[src/rtl/vram_pkg.sv]
// Shared types and defaults for the VRAM burst controller.
package vram_pkg;

  localparam int unsigned DataWDefault = 16;
  localparam int unsigned AddrWDefault = 16;

  typedef logic [DataWDefault-1:0] vram_word_t;

  typedef enum logic [2:0] {
    StIdle,
    StWrReq,
    StWrWait,
    StRdReq,
    StRdWait
  } vram_state_e;

endpackage

[src/rtl/vram_shadow_regs.sv]
// DEPTH x DATA_W register file: async clear, one write port, combinational read.
module vram_shadow_regs #(
  parameter int unsigned DATA_W = 16,
  parameter int unsigned DEPTH  = 4,
  parameter int unsigned IDX_W  = 2
) (
  input  logic              clk_i,
  input  logic              rst_ni,
  input  logic              we_i,
  input  logic [IDX_W-1:0]  waddr_i,
  input  logic [DATA_W-1:0] wdata_i,
  input  logic [IDX_W-1:0]  raddr_i,
  output logic [DATA_W-1:0] rdata_o
);

  logic [DATA_W-1:0] mem_q [DEPTH];
  logic [DATA_W-1:0] mem_d [DEPTH];

  // Next-state of the array: only the addressed word changes on a write.
  always_comb begin
    mem_d = mem_q;
    if (we_i && (32'(waddr_i) < DEPTH)) begin
      mem_d[waddr_i] = wdata_i;
    end
  end

  // Storage with asynchronous clear.
  always_ff @(posedge clk_i or negedge rst_ni) begin
    if (!rst_ni) begin
      for (int i = 0; i < DEPTH; i++) begin
        mem_q[i] <= '0;
      end
    end else begin
      mem_q <= mem_d;
    end
  end

  // Out-of-range indices (non power-of-two DEPTH) read as zero.
  assign rdata_o = (32'(raddr_i) < DEPTH) ? mem_q[raddr_i] : '0;

endmodule

[src/rtl/vram_burst_ctrl.sv]
// Burst controller between game logic and the SDRAM FIFO bridge.
// vs rising edge streams DEPTH source words to the write FIFO; frame_start reads
// DEPTH words back into a shadow register file for the colour mapper.
// Optional feature macro: VRAM_READBACK_CHECK_EN keeps a golden copy of written
// words and flags a sticky mismatch on readback.
module vram_burst_ctrl
  import vram_pkg::*;
#(
  parameter int unsigned       DATA_W  = DataWDefault,
  parameter int unsigned       ADDR_W  = AddrWDefault,
  parameter int unsigned       DEPTH   = 4,
  parameter logic [ADDR_W-1:0] WR_BASE = '0,
  parameter logic [ADDR_W-1:0] RD_BASE = '0,
  localparam int unsigned      IDX_W   = (DEPTH > 1) ? $clog2(DEPTH) : 1
) (
  input  logic              clk,
  input  logic              reset_n,
  input  logic              vs,
  input  logic              frame_start,
  output logic [IDX_W-1:0]  src_idx,
  input  logic [DATA_W-1:0] src_data,
  output logic              write,
  output logic [ADDR_W-1:0] writeaddr,
  output logic [DATA_W-1:0] writedata,
  input  logic              wr_full,
  output logic              read,
  output logic [ADDR_W-1:0] readaddr,
  input  logic [DATA_W-1:0] readdata,
  input  logic              rd_empty,
  input  logic [IDX_W-1:0]  shadow_idx,
  output logic [DATA_W-1:0] shadow_data,
  output logic              busy,
  output logic              frame_done,
  output logic              mismatch
);

  localparam logic [IDX_W-1:0] LastIdx = IDX_W'(DEPTH - 1);

  vram_state_e       state_q, state_d;
  logic [IDX_W-1:0]  idx_q, idx_d;
  logic              vs_q;
  logic              rd_pend_q, rd_pend_d;
  logic              write_q, write_d;
  logic [ADDR_W-1:0] writeaddr_q, writeaddr_d;
  logic [DATA_W-1:0] writedata_q, writedata_d;
  logic              read_q, read_d;
  logic [ADDR_W-1:0] readaddr_q, readaddr_d;
  logic              frame_done_q, frame_done_d;
  logic              mismatch_q, mismatch_d;
  logic              shadow_we;
  logic              vs_rise;

  assign vs_rise = vs & ~vs_q;

  // Next-state, request strobes and shadow write enable.
  always_comb begin
    state_d      = state_q;
    idx_d        = idx_q;
    rd_pend_d    = rd_pend_q;
    write_d      = 1'b0;
    writeaddr_d  = writeaddr_q;
    writedata_d  = writedata_q;
    read_d       = 1'b0;
    readaddr_d   = readaddr_q;
    frame_done_d = 1'b0;
    shadow_we    = 1'b0;
    case (state_q)
      StIdle: begin
        if (vs_rise) begin
          state_d = StWrReq;
          idx_d   = '0;
          // Write wins a tie; remember the read for after the burst.
          if (frame_start) rd_pend_d = 1'b1;
        end else if (rd_pend_q || frame_start) begin
          state_d = StRdReq;
          idx_d   = '0;
        end
      end
      StWrReq: begin
        write_d     = 1'b1;
        writeaddr_d = WR_BASE + ADDR_W'(idx_q);
        writedata_d = src_data;
        if (frame_start) rd_pend_d = 1'b1;
        state_d = StWrWait;
      end
      StWrWait: begin
        if (frame_start) rd_pend_d = 1'b1;
        if (!wr_full) begin
          if (idx_q == LastIdx) begin
            idx_d   = '0;
            state_d = (rd_pend_q || frame_start) ? StRdReq : StIdle;
          end else begin
            idx_d   = idx_q + IDX_W'(1);
            state_d = StWrReq;
          end
        end
      end
      StRdReq: begin
        read_d     = 1'b1;
        readaddr_d = RD_BASE + ADDR_W'(idx_q);
        state_d    = StRdWait;
      end
      StRdWait: begin
        if (!rd_empty) begin
          shadow_we = 1'b1;
          if (idx_q == LastIdx) begin
            frame_done_d = 1'b1;
            rd_pend_d    = 1'b0;
            idx_d        = '0;
            state_d      = StIdle;
          end else begin
            idx_d   = idx_q + IDX_W'(1);
            state_d = StRdReq;
          end
        end
      end
      default: state_d = StIdle;
    endcase
  end

`ifdef VRAM_READBACK_CHECK_EN
  logic              golden_we;
  logic [DATA_W-1:0] golden_rdata;

  assign golden_we = (state_q == StWrReq);

  vram_shadow_regs #(
    .DATA_W (DATA_W),
    .DEPTH  (DEPTH),
    .IDX_W  (IDX_W)
  ) u_golden (
    .clk_i   (clk),
    .rst_ni  (reset_n),
    .we_i    (golden_we),
    .waddr_i (idx_q),
    .wdata_i (src_data),
    .raddr_i (idx_q),
    .rdata_o (golden_rdata)
  );

  // Sticky compare of each captured word against what was written at that index.
  always_comb begin
    mismatch_d = mismatch_q;
    if ((state_q == StRdWait) && !rd_empty && (WR_BASE == RD_BASE) &&
        (readdata != golden_rdata)) begin
      mismatch_d = 1'b1;
    end
  end
`else
  // Readback check absent: mismatch never asserts.
  always_comb begin
    mismatch_d = 1'b0;
  end
`endif

  // State and registered outputs; reset aborts any burst immediately.
  always_ff @(posedge clk or negedge reset_n) begin
    if (!reset_n) begin
      state_q      <= StIdle;
      idx_q        <= '0;
      vs_q         <= 1'b0;
      rd_pend_q    <= 1'b0;
      write_q      <= 1'b0;
      writeaddr_q  <= '0;
      writedata_q  <= '0;
      read_q       <= 1'b0;
      readaddr_q   <= '0;
      frame_done_q <= 1'b0;
      mismatch_q   <= 1'b0;
    end else begin
      state_q      <= state_d;
      idx_q        <= idx_d;
      vs_q         <= vs;
      rd_pend_q    <= rd_pend_d;
      write_q      <= write_d;
      writeaddr_q  <= writeaddr_d;
      writedata_q  <= writedata_d;
      read_q       <= read_d;
      readaddr_q   <= readaddr_d;
      frame_done_q <= frame_done_d;
      mismatch_q   <= mismatch_d;
    end
  end

  vram_shadow_regs #(
    .DATA_W (DATA_W),
    .DEPTH  (DEPTH),
    .IDX_W  (IDX_W)
  ) u_shadow (
    .clk_i   (clk),
    .rst_ni  (reset_n),
    .we_i    (shadow_we),
    .waddr_i (idx_q),
    .wdata_i (readdata),
    .raddr_i (shadow_idx),
    .rdata_o (shadow_data)
  );

  assign src_idx    = idx_q;
  assign write      = write_q;
  assign writeaddr  = writeaddr_q;
  assign writedata  = writedata_q;
  assign read       = read_q;
  assign readaddr   = readaddr_q;
  assign busy       = (state_q != StIdle);
  assign frame_done = frame_done_q;
  assign mismatch   = mismatch_q;

endmodule
[config.mk]
export PLATFORM = ihp-sg13g2
export DESIGN_NAME = vram_burst_ctrl
export DESIGN_NICKNAME = d
export VERILOG_FILES = /design/src/rtl/vram_pkg.sv /design/src/rtl/vram_shadow_regs.sv /design/src/rtl/vram_burst_ctrl.sv
export SDC_FILE = /design/constraint.sdc
export NUM_CORES = 1
export LEC_CHECK = 0
export ABC_AREA = 1
export BUFFER_PORTS_ARGS = -buffer_cell sg13g2_buf_4
export CORE_ASPECT_RATIO = 0.8
export CORE_MARGIN = 20
export CORE_UTILIZATION = 55
export CTS_BUF_LIST = sg13g2_buf_4 sg13g2_buf_8
export CTS_CLUSTER_SIZE = 4
export DETAILED_ROUTE_END_ITERATION = 6
export PLACE_DENSITY = 0.9
export SLEW_MARGIN = 10
export SYNTH_ARGS = -nofsm -noshare
export SYNTH_HDL_FRONTEND = slang
export SYNTH_SLANG_ARGS = --single-unit
[constraint.sdc]
create_clock -name clk -period 1.19 [get_ports clk]
set_clock_uncertainty 0.15 [all_clocks]
set_input_delay 0.1785 -clock clk [delete_from_list [all_inputs] [get_ports clk]]
set_output_delay 0.1785 -clock clk [all_outputs]
set_load 0.1 [all_outputs]
==> flow_metrics.env, run 1 <==
export IMPL_status="complete, but fails checks"
export IMPL_violations="fanout limit, setup timing"
export IMPL_drv_fanout=1
export IMPL_firstDrtPassIters=5
export IMPL_crit_path_start_kind="register"
export IMPL_grt_pass1_vias=4194
export IMPL_setup_ws_ps=-100.4
export IMPL_pwr_share_comb_pct=37.3
export IMPL_tapCellCount=0
export IMPL_slew_headroom_pct=90.43
export IMPL_path_buf_inv=2
export IMPL_clock_power_share_pct=14.3
export IMPL_max_stage_delay_ps=200
export IMPL_fill_cells=379
export IMPL_core_area_mm2=0.01362
export IMPL_rr_worst_depth=7
export IMPL_cts_root_buf="buf_4"
export IMPL_period_minus_slack_ps=1290
export IMPL_drc=0
export IMPL_drv_slew=0
export IMPL_cpMostUsedCell="nor2_2"
export IMPL_grt_pass1_wl_um=28080
export IMPL_synth_area_leader_cell="dfrbpq_1"
export IMPL_synth_warnings=1
export IMPL_cp_end_kind="register"
export IMPL_clk_pin_slew_ps=40
export IMPL_dpl_instance_area_mm2=0.009595
export IMPL_layout_common_cells="80 x nand2_1, 71 x buf_1, 69 x o21ai_1, 69 x buf_4"
export IMPL_cts_tree="done"
export IMPL_hpwlAfterDp_um=12530
export IMPL_cts_buffers=17
export IMPL_seqPwrFrac_pct=48.3
export IMPL_crit_path_top_delay_cell="dfrbpq_2"
export IMPL_fin_area_mm2=0.01174
export IMPL_viasPerCell=6.094
export IMPL_antenna_found_initial=0
export IMPL_synth_top_area_share_pct=58.51
export IMPL_grt_util_all_layers_pct=9.594
export IMPL_critPathTopFamily="simple AND/OR/NAND/NOR gates"
export IMPL_leakage_nw=254.4
export IMPL_worstPathRequired_ps=1220
export IMPL_power_density_mw_per_mm2=1125
export IMPL_grt_overflow=0
export IMPL_timing_hold_ws_ps=109.1
export IMPL_die_area_mm2=0.02554
export IMPL_ys_seq_area_share_pct=58.51
export IMPL_finalHoldViolCount=0
export IMPL_final_common_cell="nand2_1"
export IMPL_drive_gt1_share_pct=35.56
export IMPL_netSwitchingFraction_pct=34.01
export IMPL_p_sw_mw=4.492
export IMPL_nets=731
export IMPL_metal4_length_um=1253
export IMPL_portBuffers=81
export IMPL_hold_class="input port to register"
export IMPL_grt_max_degree=17
export IMPL_crit_type="register to register"
export IMPL_rows=27
export IMPL_ant_nets=0
export IMPL_diodes=0
export IMPL_netlist_area_mm2=0.007871
export IMPL_max_freq_mhz=774.9
export IMPL_drt_iter0_drc=284
export IMPL_tightest_slew_ps=239.9
export IMPL_dp_slack_ps=-23.52
export IMPL_critPathMaxFanout=4
export IMPL_wl_per_cell_um=28.37
export IMPL_clkLatencyLatePin_ps=340
export IMPL_finalSetupViolations=40
export IMPL_crit_chain="nor2_2, nand2_2, nor2_2, nand3_1, buf_8, buf_1, o21ai_1"
export IMPL_die_h_um=147
export IMPL_synth_cells=465
export IMPL_htreeDepth=4
export IMPL_internal_power_mw=8.717
export IMPL_gp_congestion=0.5783
export IMPL_post_route_period_util_pct=108.4
export IMPL_dr_total_vias=4284
export IMPL_ys_types=21
export IMPL_io_pins=111
export IMPL_route_metal3_wl_um=8388
export IMPL_clockBufferDepth=2
export IMPL_ir_drop_uv=23850
export IMPL_metal2_length_um=10290
export IMPL_total_power_mw=13.21
export IMPL_crit_arrival_ps=1330
export IMPL_cp_depth=7
export IMPL_avgSynthCellArea_um2=16.93
export IMPL_whs_path_depth=6
export IMPL_die_w_um=173.7
export IMPL_start_util_pct=57.79
export IMPL_drv_cap=0
export IMPL_synth_area_leaders="dfrbpq_1 59%, nand2_1 10%, o21ai_1 8.0%"
export IMPL_rsz0062_at_grt="true"
export IMPL_synth_seq_cells=94
export IMPL_cts_sinks=94
export IMPL_synthToLayoutAreaGrowth_pct=49.15
export IMPL_wl_um=19940
==> flip-flops by register name, summed over array words and instances (netlist names) <==
signal	count
write	1
vs_q	1
readaddr	2
src_idx	2
writeaddr	2
frame_done	1
state_q	3
rd_pend_q	1
u_shadow.mem_q	64
read	1
writedata	16
==> cells in the mapped netlist, drive strengths merged <==
cell / number
a21oi: 37
a22oi: 16
and2: 3
buf: 55
dfrbpq: 94
inv: 28
mux2: 16
nand2: 115
nand2b: 1
nand3: 8
nand3b: 2
nor2: 14
nor2b: 3
nor3: 3
o21ai: 69
tielo: 1
==> layout make-up <==
cell class | count | area, µm² | area share [%]
flip-flops and latches | 94 | 4681 | 39.88
tie cells | 29 | 210.5 | 1.793
repair buffers | 234 | 3366 | 28.67
multi-input cells | 287 | 2820 | 24.02
clock buffers | 17 | 391.9 | 3.338
clock inverters | 14 | 76.20 | 0.6491
inverters | 28 | 194.1 | 1.654
==> power by group through the flow <==
stage	Sequential [mW]	Combinational [mW]	Clock, mW
final	6.39	4.93	1.89
after global routing	6.45	5.18	2.03
after CTS	6.31	4.61	1.89
after detailed placement	6.30	4.22	0
after global placement	6.27	4.11	0
after floorplan	7.47	1.87	0
==> repair_timing <==
action	4_1_cts	5_1_grt
pin swaps	31	34
endpoints found under the hold margin	91	0
resized for setup	55	75
endpoints found under the setup margin	34	91
hold buffers	36	0
setup buffers	30	22
==> cells by family (layout without fill, tap and decap cells) <==
family,Yosys count,in the layout,share of synthesized area (%)
other,1,29,0.09222
AOI/OAI and AO/OA,122,122,14.42
DFF,94,94,58.51
buffers and inverters,83,293,8.760
muxes,16,16,3.689
and+or+nand+nor,149,149,14.52
==> final timing paths <==
check	slack, ps	from	end
setup / recovery	-100	state_q[1]$_DFFE_PN0P_	u_shadow.mem_q[31]$_DFFE_PN0P_
hold / removal	110	frame_start	src_idx[1]$_DFFE_PN0P_
setup reg to reg	-100	state_q[1]$_DFFE_PN0P_	u_shadow.mem_q[31]$_DFFE_PN0P_
hold reg to reg	140	u_shadow.mem_q[46]$_DFFE_PN0P_	u_shadow.mem_q[46]$_DFFE_PN0P_
max in group asynchronous	220	reset_n	u_shadow.mem_q[13]$_DFFE_PN0P_
min in group asynchronous	280	reset_n	frame_done$_DFF_PN0_
==> per-stage QoR <==
stage,std cells,util [%],TNS [ps]
final,703,86.20,-1622
after global routing,703,86.20,-5288
after CTS,681,81.96,-345.3
after detailed placement,584,70.45,-153.0
after global placement,584,70.45,0
after floorplan,493,-,-2484
==> layer usage <==
metal / part of all wire, % / up-vias / global-route usage, %
Metal3: 42 / 209 / 15.02
Metal2: 52 / 2048 / 24.03
Metal1: - / 2023 / -
Metal5: 0.045 / - / 0
Metal4: 6.3 / 4 / 0.5033
==> worst register-to-register path: cells and delay by family (launching register included) <==
family | cells | stage delay [ps]
flops | 1 | 200
compound gates | 1 | 140
simple gates | 4 | 420
buf+inv | 2 | 230
(Power assumes the default switching activity.)
==> run 2, diff against run 1 <==
--- a/config.mk
+++ b/config.mk
@@ -7,6 +7,7 @@
 export LEC_CHECK = 0
 export ABC_AREA = 1
 export BUFFER_PORTS_ARGS = -buffer_cell sg13g2_buf_4
+export CAP_MARGIN = 10
 export CORE_ASPECT_RATIO = 0.8
 export CORE_MARGIN = 20
 export CORE_UTILIZATION = 55
@@ -14,6 +15,7 @@
 export CTS_CLUSTER_SIZE = 4
 export DETAILED_ROUTE_END_ITERATION = 6
 export PLACE_DENSITY = 0.9
+export SETUP_SLACK_MARGIN = 0.05
 export SLEW_MARGIN = 10
 export SYNTH_ARGS = -nofsm -noshare
 export SYNTH_HDL_FRONTEND = slang
==> run 2 against run 1 <==
The flow still finishes with violations (fanout limit, setup timing). Cell area grew 3.1%. Maximum frequency decreased by 6.4%. Clock-buffer cell count is the same. Sequential share of layout area fell by 1.1 points. First-iteration DRC count is 120% higher. Total power rose by 2.6%. Register-to-register slack lost 90 ps. Non-clock buffer count is 5 higher. Die area unchanged. Critical endpoint is now u_shadow.mem_q[20]$_DFFE_PN0P_. Largest cell class unchanged.
==> flow_metrics.env, run 2 (synthesis gave the netlist of run 1 again) <==
export IMPL_finalHoldViolCount=0
export IMPL_leakage_nw=244.3
export IMPL_cp_end_kind="register"
export IMPL_finalNonFillerCells=709
export IMPL_setup_tns_ps=-5193
export IMPL_gp_congestion=0.5696
export IMPL_finalSetupViolations=71
export IMPL_grt_pass1_vias=4198
export IMPL_synthToLayoutAreaGrowth_pct=53.78
export IMPL_crit_path_start_kind="register"
export IMPL_drc=0
export IMPL_cts_root_buf="buf_4"
export IMPL_metal4_length_um=2559
export IMPL_wl_um=23430
export IMPL_max_freq_mhz=725.1
export IMPL_drv_cap=0
export IMPL_dp_cells=582
export IMPL_clockBufferDepth=2
export IMPL_die_area_mm2=0.02554
export IMPL_hpwlAfterDp_um=12110
export IMPL_status="complete, but fails checks"
export IMPL_tightest_slew_ps=399.2
export IMPL_slew_headroom_pct=84.08
export IMPL_largest_reg_flops=64
export IMPL_ant_nets=0
export IMPL_worstPathRequired_ps=1230
export IMPL_period_minus_slack_ps=1379
export IMPL_drv_fanout=1
export IMPL_viasPerCell=6.549
export IMPL_nets=736
export IMPL_rows=27
export IMPL_post_route_util_pct=88.88
export IMPL_setup_ws_ps=-189.1
export IMPL_clk_pin_slew_ps=40
export IMPL_top_register="u_shadow.mem_q"
export IMPL_violations="fanout limit, setup timing"
export IMPL_die_h_um=147
export IMPL_diodes=0
export IMPL_cts_tree="done"
export IMPL_grt_util_all_layers_pct=9.768
export IMPL_power_density_mw_per_mm2=1120
export IMPL_htreeDepth=4
export IMPL_drt_iter0_drc=615
export IMPL_die_w_um=173.7
export IMPL_total_power_mw=13.56
export IMPL_clkLatencyLatePin_ps=340
export IMPL_antenna_found_initial=0
export IMPL_critPathMaxFanout=8
export IMPL_grt_overflow=0
export IMPL_drv_slew=0
export IMPL_cts_sinks=94
export IMPL_layout_common_cells="72 x nand2_1, 71 x buf_1, 69 x o21ai_1"
export IMPL_metal2_length_um=11380
export IMPL_dpl_instance_area_mm2=0.009488
export IMPL_route_metal3_wl_um=9399
export IMPL_wl_per_cell_um=33.04
export IMPL_start_util_pct=57.79
export IMPL_tapCellCount=0
export IMPL_crit_arrival_ps=1420
export IMPL_final_common_cell="nand2_1"
export IMPL_fin_area_mm2=0.01210
export IMPL_drive_gt1_share_pct=39.49
export IMPL_hold_class="input port to register"
export IMPL_portBuffers=81
export IMPL_io_pins=111
export IMPL_rsz0062_at_grt="true"
export IMPL_firstDrtPassIters=5
export IMPL_grt_max_degree=17
export IMPL_ir_drop_uv=13820
export IMPL_crit_type="register to register"
export IMPL_cts_buffers=17
export IMPL_core_area_mm2=0.01362
export IMPL_grt_pass1_wl_um=28300
export IMPL_fill_cells=324
export IMPL_dr_total_vias=4643
export IMPL_post_route_period_util_pct=115.9
==> run 2: changes by cell type in the layout (fill, tap and decap cells not counted), sizes merged <==
cell  before  now
inv       42   43
buf      215  220
==> run 2: path summary, 6_finish.rpt <==
| path | startpoint | end | slack (ps) | cells after the start |
|---|---|---|---|---|
| worst max-delay path | state_q[1]$_DFFE_PN0P_ | u_shadow.mem_q[20]$_DFFE_PN0P_ | -190 | 7 |
| worst min-delay path | frame_start | state_q[0]$_DFFE_PN0P_ | 140 | 5 |
| worst max register to register | state_q[1]$_DFFE_PN0P_ | u_shadow.mem_q[20]$_DFFE_PN0P_ | -190 | 7 |
| worst min register to register | u_shadow.mem_q[28]$_DFFE_PN0P_ | u_shadow.mem_q[28]$_DFFE_PN0P_ | 150 | 2 |
| max in group asynchronous | reset_n | u_shadow.mem_q[6]$_DFFE_PN0P_ | 210 | 4 |
| min in group asynchronous | reset_n | frame_done$_DFF_PN0_ | 260 | 2 |
==> run 2: where the power goes <==
group / switching, mW / internal, mW / total, mW
Sequential: 0.536 / 5.91 / 6.45
Clock: 0.895 / 1.05 / 1.95
Combinational: 3.35 / 1.81 / 5.16
==> run 2: metal layers <==
layer,GRT usage (%),up-vias,part of all wire [%]
Metal1,-,2043,-
Metal2,25.26,2218,49
Metal3,14.98,372,40
Metal4,0.1258,10,11
Metal5,0.01370,-,0.36
==> run 2: critical path: stages, from the launching register on <==
cell      delay (ps)
dfrbpq_2         210
nor2_2            80
nand2_2           90
nor2_2           120
nand3_1          180
buf_8            160
buf_16            90
o21ai_1          140
==> run 2: through the flow <==
step / setup slack, ps / hold slack [ps]
finish: -189.1 / 143.4
global route: -214.4 / 126.5
CTS: -41.87 / 70.57
detailed placement: 4.367 / 125.1
global placement: 23.16 / 124.7
floorplan: -155.5 / 60.73
==> run 2: timing repair <==
item	4_1_cts	5_1_grt
pin swaps	32	41
gates resized for setup	82	98
hold endpoints to repair	85	0
setup buffers	38	28
hold buffers	36	0
endpoints found under the setup margin	42	83
gates cloned	0	0
==> run 2: layout make-up <==
class	instances	area [µm²]	area share, %
clock buffer	17	391.9	3.238
clock inverter	15	81.65	0.6746
inverter	28	199.6	1.649
multi-input combinational	287	2894	23.91
sequential	94	4692	38.76
tie	29	210.5	1.739
timing repair buffer	239	3634	30.03
